<file path="src/rtl/render_pkg.sv">
// Shared colour, state and coordinate definitions for the raster frame renderer.
package render_pkg;

    localparam int DEFAULT_COORD_W = 16;

    typedef logic [23:0] color_t;

    localparam color_t WHITE = 24'hFFFFFF;
    localparam color_t GRAY  = 24'hE6E6C1;
    localparam color_t GREEN = 24'h00FF00;
    localparam color_t BROWN = 24'hFFA00F;
    localparam color_t RED   = 24'hFF0000;

    typedef enum logic [0:0] {
        IDLE = 1'b0,
        RUN  = 1'b1
    } state_t;

endpackage

</file>
<file path="src/rtl/rect_hit_test.sv">
// Combinational point-in-rectangle test for one object, with the world y shifted into camera space.
module rect_hit_test #(
    parameter int COORD_W = 16,
    parameter int W       = 40,
    parameter int H       = 5
) (
    input  logic [COORD_W-1:0] px,
    input  logic [COORD_W-1:0] py,
    input  logic [COORD_W-1:0] rx,
    input  logic [COORD_W-1:0] ry,
    input  logic [COORD_W-1:0] min_y,
    input  logic               en,
    output logic               hit
);

    localparam logic [COORD_W:0] W_EXT = (COORD_W+1)'(W);
    localparam logic [COORD_W:0] H_EXT = (COORD_W+1)'(H);

    logic [COORD_W-1:0] sy_s;
    logic [COORD_W:0]   px_s;
    logic [COORD_W:0]   py_s;
    logic [COORD_W:0]   x_lo_s;
    logic [COORD_W:0]   x_hi_s;
    logic [COORD_W:0]   y_lo_s;
    logic [COORD_W:0]   y_hi_s;

    // The extra top bit keeps the far edge from wrapping back onto the screen.
    assign sy_s   = ry - min_y;
    assign px_s   = {1'b0, px};
    assign py_s   = {1'b0, py};
    assign x_lo_s = {1'b0, rx};
    assign y_lo_s = {1'b0, sy_s};
    assign x_hi_s = x_lo_s + W_EXT;
    assign y_hi_s = y_lo_s + H_EXT;

    assign hit = en & (px_s >= x_lo_s) & (px_s < x_hi_s) & (py_s >= y_lo_s) & (py_s < y_hi_s);

endmodule

</file>
<file path="src/rtl/raster_frame_renderer.sv">
// Raster-order frame renderer: one RGB pixel per clock on a valid/ready stream, inputs snapshotted per frame.
// Optional background grid is enabled by defining RENDER_GRID_EN.
module raster_frame_renderer
    import render_pkg::*;
#(
    parameter int COORD_W    = DEFAULT_COORD_W,
    parameter int SCREEN_W   = 400,
    parameter int SCREEN_H   = 700,
    parameter int NUM_BLOCKS = 16,
    parameter int BLOCK_W    = 40,
    parameter int BLOCK_H    = 5,
    parameter int DOODLE_W   = 8,
    parameter int DOODLE_H   = 8,
    parameter int GRID_STEP  = 50
) (
    input  logic                          clk,
    input  logic                          reset,
    input  logic                          start,
    input  logic                          game_over,
    input  logic [COORD_W-1:0]            doodle_x,
    input  logic [COORD_W-1:0]            doodle_y,
    input  logic [COORD_W-1:0]            min_y,
    input  logic [NUM_BLOCKS*COORD_W-1:0] blocks_x,
    input  logic [NUM_BLOCKS*COORD_W-1:0] blocks_y,
    input  logic [NUM_BLOCKS-1:0]         block_active,
    output logic                          pix_valid,
    input  logic                          pix_ready,
    output logic [COORD_W-1:0]            pix_x,
    output logic [COORD_W-1:0]            pix_y,
    output logic [23:0]                   pix_color,
    output logic                          pix_sof,
    output logic                          pix_eol,
    output logic                          pix_eof,
    output logic                          busy,
    output logic                          frame_done
);

    localparam logic [COORD_W-1:0] ZERO   = {COORD_W{1'b0}};
    localparam logic [COORD_W-1:0] ONE    = COORD_W'(1);
    localparam logic [COORD_W-1:0] X_LAST = COORD_W'(SCREEN_W - 1);
    localparam logic [COORD_W-1:0] Y_LAST = COORD_W'(SCREEN_H - 1);

    state_t state_r;
    state_t state_next_s;

    logic                          snap_go_r;
    logic [COORD_W-1:0]            snap_dx_r;
    logic [COORD_W-1:0]            snap_dy_r;
    logic [COORD_W-1:0]            snap_min_y_r;
    logic [NUM_BLOCKS*COORD_W-1:0] snap_bx_r;
    logic [NUM_BLOCKS*COORD_W-1:0] snap_by_r;
    logic [NUM_BLOCKS-1:0]         snap_act_r;

    logic                          eff_go_s;
    logic [COORD_W-1:0]            eff_dx_s;
    logic [COORD_W-1:0]            eff_dy_s;
    logic [COORD_W-1:0]            eff_min_y_s;
    logic [NUM_BLOCKS*COORD_W-1:0] eff_bx_s;
    logic [NUM_BLOCKS*COORD_W-1:0] eff_by_s;
    logic [NUM_BLOCKS-1:0]         eff_act_s;

    logic [COORD_W-1:0]    scan_x_r;
    logic [COORD_W-1:0]    scan_y_r;
    logic                  gen_done_r;
    logic                  start_s;
    logic                  accept_s;
    logic                  load_s;
    logic                  eof_hs_s;
    logic                  last_x_s;
    logic                  last_y_s;
    logic [NUM_BLOCKS-1:0] block_hit_s;
    logic                  doodle_hit_s;
    logic                  grid_s;
    color_t                color_s;

    assign start_s  = (state_r == IDLE) & start;
    assign accept_s = pix_valid & pix_ready;
    assign eof_hs_s = (state_r == RUN) & accept_s & pix_eof;
    assign load_s   = start_s | ((state_r == RUN) & ~gen_done_r & (~pix_valid | pix_ready));
    assign last_x_s = (scan_x_r == X_LAST);
    assign last_y_s = (scan_y_r == Y_LAST);

    // The first pixel is produced on the start edge itself, so it sees the live inputs being captured.
    always_comb begin
        eff_go_s    = snap_go_r;
        eff_dx_s    = snap_dx_r;
        eff_dy_s    = snap_dy_r;
        eff_min_y_s = snap_min_y_r;
        eff_bx_s    = snap_bx_r;
        eff_by_s    = snap_by_r;
        eff_act_s   = snap_act_r;
        if (state_r == IDLE) begin
            eff_go_s    = game_over;
            eff_dx_s    = doodle_x;
            eff_dy_s    = doodle_y;
            eff_min_y_s = min_y;
            eff_bx_s    = blocks_x;
            eff_by_s    = blocks_y;
            eff_act_s   = block_active;
        end else begin
            eff_go_s    = snap_go_r;
        end
    end

    for (genvar i = 0; i < NUM_BLOCKS; i++) begin : g_block
        rect_hit_test #(.COORD_W(COORD_W), .W(BLOCK_W), .H(BLOCK_H)) u_block_hit (
            .px    (scan_x_r),
            .py    (scan_y_r),
            .rx    (eff_bx_s[i*COORD_W +: COORD_W]),
            .ry    (eff_by_s[i*COORD_W +: COORD_W]),
            .min_y (eff_min_y_s),
            .en    (eff_act_s[i]),
            .hit   (block_hit_s[i])
        );
    end

    rect_hit_test #(.COORD_W(COORD_W), .W(DOODLE_W), .H(DOODLE_H)) u_doodle_hit (
        .px    (scan_x_r),
        .py    (scan_y_r),
        .rx    (eff_dx_s),
        .ry    (eff_dy_s),
        .min_y (eff_min_y_s),
        .en    (1'b1),
        .hit   (doodle_hit_s)
    );

`ifdef RENDER_GRID_EN
    logic [COORD_W-1:0] grid_x_r;
    logic [COORD_W-1:0] grid_y_r;

    assign grid_s = (grid_x_r == ZERO) | (grid_y_r == ZERO);

    // Modulo-GRID_STEP shadows of the scan counters; both return to zero at end of frame.
    always_ff @(posedge clk) begin
        if (reset) begin
            grid_x_r <= ZERO;
            grid_y_r <= ZERO;
        end else if (load_s) begin
            if (last_x_s) begin
                grid_x_r <= ZERO;
                if (last_y_s || (grid_y_r == COORD_W'(GRID_STEP - 1))) begin
                    grid_y_r <= ZERO;
                end else begin
                    grid_y_r <= grid_y_r + ONE;
                end
            end else if (grid_x_r == COORD_W'(GRID_STEP - 1)) begin
                grid_x_r <= ZERO;
            end else begin
                grid_x_r <= grid_x_r + ONE;
            end
        end else begin
            grid_x_r <= grid_x_r;
        end
    end
`else
    assign grid_s = 1'b0;
`endif

    // Pixel colour by priority: doodle, block, background.
    always_comb begin
        color_s = GRAY;
        if (doodle_hit_s) begin
            color_s = GREEN;
        end else if (|block_hit_s) begin
            color_s = BROWN;
        end else if (eff_go_s) begin
            color_s = RED;
        end else if (grid_s) begin
            color_s = WHITE;
        end else begin
            color_s = GRAY;
        end
    end

    // Next-state logic.
    always_comb begin
        state_next_s = state_r;
        case (state_r)
            IDLE: begin
                if (start) state_next_s = RUN;
                else       state_next_s = IDLE;
            end
            RUN: begin
                if (eof_hs_s) state_next_s = IDLE;
                else          state_next_s = RUN;
            end
            default: state_next_s = IDLE;
        endcase
    end

    // State register.
    always_ff @(posedge clk) begin
        if (reset) state_r <= IDLE;
        else       state_r <= state_next_s;
    end

    // Snapshot, scan counters and the output pixel register.
    always_ff @(posedge clk) begin
        if (reset) begin
            snap_go_r    <= 1'b0;
            snap_dx_r    <= ZERO;
            snap_dy_r    <= ZERO;
            snap_min_y_r <= ZERO;
            snap_bx_r    <= {(NUM_BLOCKS*COORD_W){1'b0}};
            snap_by_r    <= {(NUM_BLOCKS*COORD_W){1'b0}};
            snap_act_r   <= {NUM_BLOCKS{1'b0}};
            scan_x_r     <= ZERO;
            scan_y_r     <= ZERO;
            gen_done_r   <= 1'b0;
            pix_valid    <= 1'b0;
            pix_x        <= ZERO;
            pix_y        <= ZERO;
            pix_color    <= 24'h000000;
            pix_sof      <= 1'b0;
            pix_eol      <= 1'b0;
            pix_eof      <= 1'b0;
            busy         <= 1'b0;
            frame_done   <= 1'b0;
        end else begin
            frame_done <= eof_hs_s;
            busy       <= (state_next_s == RUN);
            if (start_s) begin
                snap_go_r    <= game_over;
                snap_dx_r    <= doodle_x;
                snap_dy_r    <= doodle_y;
                snap_min_y_r <= min_y;
                snap_bx_r    <= blocks_x;
                snap_by_r    <= blocks_y;
                snap_act_r   <= block_active;
            end
            if (load_s) begin
                pix_valid  <= 1'b1;
                pix_x      <= scan_x_r;
                pix_y      <= scan_y_r;
                pix_color  <= color_s;
                pix_sof    <= (scan_x_r == ZERO) & (scan_y_r == ZERO);
                pix_eol    <= last_x_s;
                pix_eof    <= last_x_s & last_y_s;
                gen_done_r <= last_x_s & last_y_s;
                if (last_x_s) begin
                    scan_x_r <= ZERO;
                    scan_y_r <= last_y_s ? ZERO : (scan_y_r + ONE);
                end else begin
                    scan_x_r <= scan_x_r + ONE;
                end
            end else if (accept_s) begin
                pix_valid <= 1'b0;
                pix_sof   <= 1'b0;
                pix_eol   <= 1'b0;
                pix_eof   <= 1'b0;
            end else begin
                pix_valid <= pix_valid;
            end
        end
    end

endmodule
</file>
<file path="config.mk">
export PLATFORM = asap7
export DESIGN_NAME = raster_frame_renderer
export DESIGN_NICKNAME = d
export VERILOG_FILES = /design/src/rtl/render_pkg.sv /design/src/rtl/rect_hit_test.sv /design/src/rtl/raster_frame_renderer.sv
export SDC_FILE = /design/constraint.sdc
export NUM_CORES = 2
export LEC_CHECK = 0
export BUFFER_PORTS_ARGS = -buffer_cell BUFx2_ASAP7_75t_R
export CORE_MARGIN = 3
export CORE_UTILIZATION = 40
export CORNER = BC
export CTS_CLUSTER_DIAMETER = 10
export DETAILED_ROUTE_END_ITERATION = 6
export GPL_TIMING_DRIVEN = 0
export PLACE_DENSITY_LB_ADDON = 0.08
export SYNTH_ARGS = -nofsm -noshare
export SYNTH_HDL_FRONTEND = slang
export SYNTH_HIERARCHICAL = 1
export SYNTH_MINIMUM_KEEP_SIZE = 0
export SYNTH_SLANG_ARGS = --single-unit
</file>
<file path="constraint.sdc">
# times in ps, capacitances in fF
create_clock -name clk -period 1735 [get_ports clk]
set_input_delay 433.75 -clock clk [delete_from_list [all_inputs] [get_ports clk]]
set_output_delay 433.75 -clock clk [all_outputs]
set_load 5 [all_outputs]
</file>
==> results.md <==
- Outcome: complete, no violations
- Period utilisation layout: 64.47%
- Die Y: 60.96 um
- Clock Path Buffers: 4
- DR vias: 103500
- CTS clk-pin slew, worst paths: roughly 11 ps
- Yosys reg bits: 656
- Ys flop type: DFFHQNx1
- Final Critical Period: 1119 ps
- Synth warn: 49
- Reg2reg start: busy
- P_int: 2.043 mW
- Syn avg cell area: 0.1079 um2
- Final Hold Viols: 0
- M3 track demand over resource: a little under a quarter
- Clock group share of total power: 28.7%
- Psw: 1.189 mW
- Layout Cells excl Fill: 12630
- First-pass GRT wire length: 54.62 mm
- Dpl cell area: 1290 um2
- Switching Share: 36.78%
- I/O Pins: roughly 640
- Drt drc: 0
- Sequential fraction of the synthesis area: 15.83%
- Combinational Power Share: 51.6%
- Starting Density: 40.33%
- RSZ-0062 raised after global routing: false
- Yosys top cell by area: DFFHQNx1
- Skew-Pair Late Insertion Delay: 97 ps
- CP Max Fanout: 20
- Vias in the first global route: 90820
- Setup TNS: 0 ps
- Worst-Margin Slew: 297.8 ps
- Crit path DAT: 1192 ps
- 1st-iter DRT viols: 2518
- CTS tree: done
- Die footprint: about 3700 um2
- WL per Instance: 3.071 um
- Port Buffer Count: 640
- DRT Pass-1 Iters: 5
- Placed cells: 12500
- Critical Path Start: min_y[0]
- H-tree Lvls: 3
- Cells after Synth: ~11000
- Setup Viol. Count Final: 0
- Total wire length: approximately 39 mm
- Worst min path class: reg2reg
- Clock buffer count from CTS: 73
- Largest net degree at the start of global routing: between 50 and 60
- Cts repair resizes: 0
- LEAKAGE: 986.0 nW
- Final Slew Violations: 0
- CP Capture Type: register
- Seq pwr share: about 20%
- Normalized max-slew margin: 6.925%
- Ranking of synthesized cells by area: DFFHQNx1, NAND2x1, OA211x2
- Clk root buf: BUFx16f
- Post-CTS setup buffers: 0
- Share of flip-flops with an asynchronous set or reset: 0%
- Finished Cell Area: 1334 um2
- Grt M4 use: under 10%
- CP Class: in2reg
- Final Skew: around 12 ps
- Critical-path top delay cell: OR5x1
- Slowest stage delay, CP: roughly 41 ps
- P per Cell Area: 2423 nW/um2
- Layout area overhead: 10.42%
- Hold Startpoint: pix_y[5]
- GRT busiest layer: M2
- Sink Count: 656
- Commonest cells after routing, fill and taps aside: INVx1, NAND2x1, BUFx2
- Total grt overflow: 0
- Worst vdd ir: about 1300 uV
- Post-detail-place hpwl: 30.19 mm
- Critical Path RT: approximately 1800 ps
- Vias per cell: between 8 and 9
- Total Routing Usage GR: 11.86%
- Max Cap Viol: 0
- Synth unique cells: 49
- Mapped cell area: 1208 um2
- M2 GRT Util: a little over a quarter
- Synth top area share: between 15 and 20%
- Core area: 2995 um2
- CP dominant cell by count: OA31x2
- Fmax: 894.0 MHz
- Startpoint types: input port
- Layout cell share with drive strength beyond 1: about 46%
- Antenna diodes: 0
- Std-Cell Rows: 202
- Fin util: 44.54%
- Routability cong.: 0.6084
- Die Wd: a little over 60 um
- Post-CTS Hold Fix Bufs: 0
- Nets: ~13000
- Routed Antenna Nets: 0
- Commonest non-fill, non-tap cell in the layout: INVx1
-- per-layer routing --
layer / vias to the layer above / wire, um
M7: - / 0
M6: 0 / 1
M5: 2 / 1548
M4: 728 / 3786
M3: 5581 / 18320
M2: 57460 / 15120
M1: 39770 / -
-- layout make-up --
cell class	count	area, um2
sequential	656	191.3
timing repair buffer	699	65.29
buffer	441	32.46
clock inverter	36	8.150
multi-input combinational	8012	892.9
tie	3	0.1312
tap	608	17.73
inverter	2083	91.69
fill	15970	1661
clock buffer	89	34.37
-- power by group through the flow --
stage / registers (mW) / logic, mW / clock network [mW]
after CTS: 0.638 / 1.66 / 0.935
after detailed placement: 0.654 / 1.66 / 0
after floorplan: 0.653 / 1.46 / 0
after global routing: 0.639 / 1.73 / 0.957
final: 0.638 / 1.67 / 0.927
after global placement: 0.654 / 1.65 / 0
-- synth_stat cells, types with 78 or more instances --
master       n
AND2x2     418
AND3x1     292
AND4x1      78
AO21x1     589
AO221x1    100
AO22x1     119
BUFx2      432
DFFHQNx1   656
INVx1     2067
MAJx2      522
NAND2x1   1591
NOR2x1     145
OA211x2    935
OA21x2     999
OA31x2     187
OR2x2      340
OR3x1      276
OR4x1      125
XNOR2x2    492
XOR2x2      95
-- sequential cells by signal (all words and copies together) (netlist names), 8 cells and up --
signal	flops
snap_bx_r	256
snap_by_r	256
pix_x	16
pix_y	16
scan_x_r	16
scan_y_r	16
snap_act_r	16
snap_dx_r	16
snap_dy_r	16
snap_min_y_r	16
pix_color	8
-- stage by stage --
stage / power, mW / setup slack, ps / hold WS [ps]
finish: 3.232 / 616.4 / 37.55
floorplan: 2.108 / 657.9 / 35.13
CTS: 3.236 / 610.9 / 37.98
global placement: 2.301 / 486.6 / 36.56
detailed placement: 2.313 / 505.5 / 37.67
global route: 3.330 / 597.4 / 38.69
-- worst paths after layout --
path	slack, ps	cells after the start	endpoint
worst max-delay path	616	30	pix_color[7]
worst max register to register	800	32	pix_color[7]
worst min register to register	38	1	pix_y[5]
worst min-delay path	38	1	pix_y[5]
-- cell families after synthesis --
logic type,count (synthesis),synth area share (%)
DFF,656,15.83
xor gates and xnor gates,623,8.314
adders and majority gates,539,5.957
AOI/OAI and AO/OA,3420,33.97
other,2,0.007241
and+or+nand+nor,3430,25.67
buffers and inverters,2524,10.25
-- worst max-delay path: cells and delay by family --
kind / cells / cell delay (ps)
AND/OR/NAND/NOR: 10 / 247
XOR/XNOR: 2 / 50
adder cells (fa/ha/maj): 1 / 30
AO/OA/AOI/OAI: 12 / 269
buffers and inverters: 5 / 102
No activity file was read; power rests on OpenSTA's default activity.
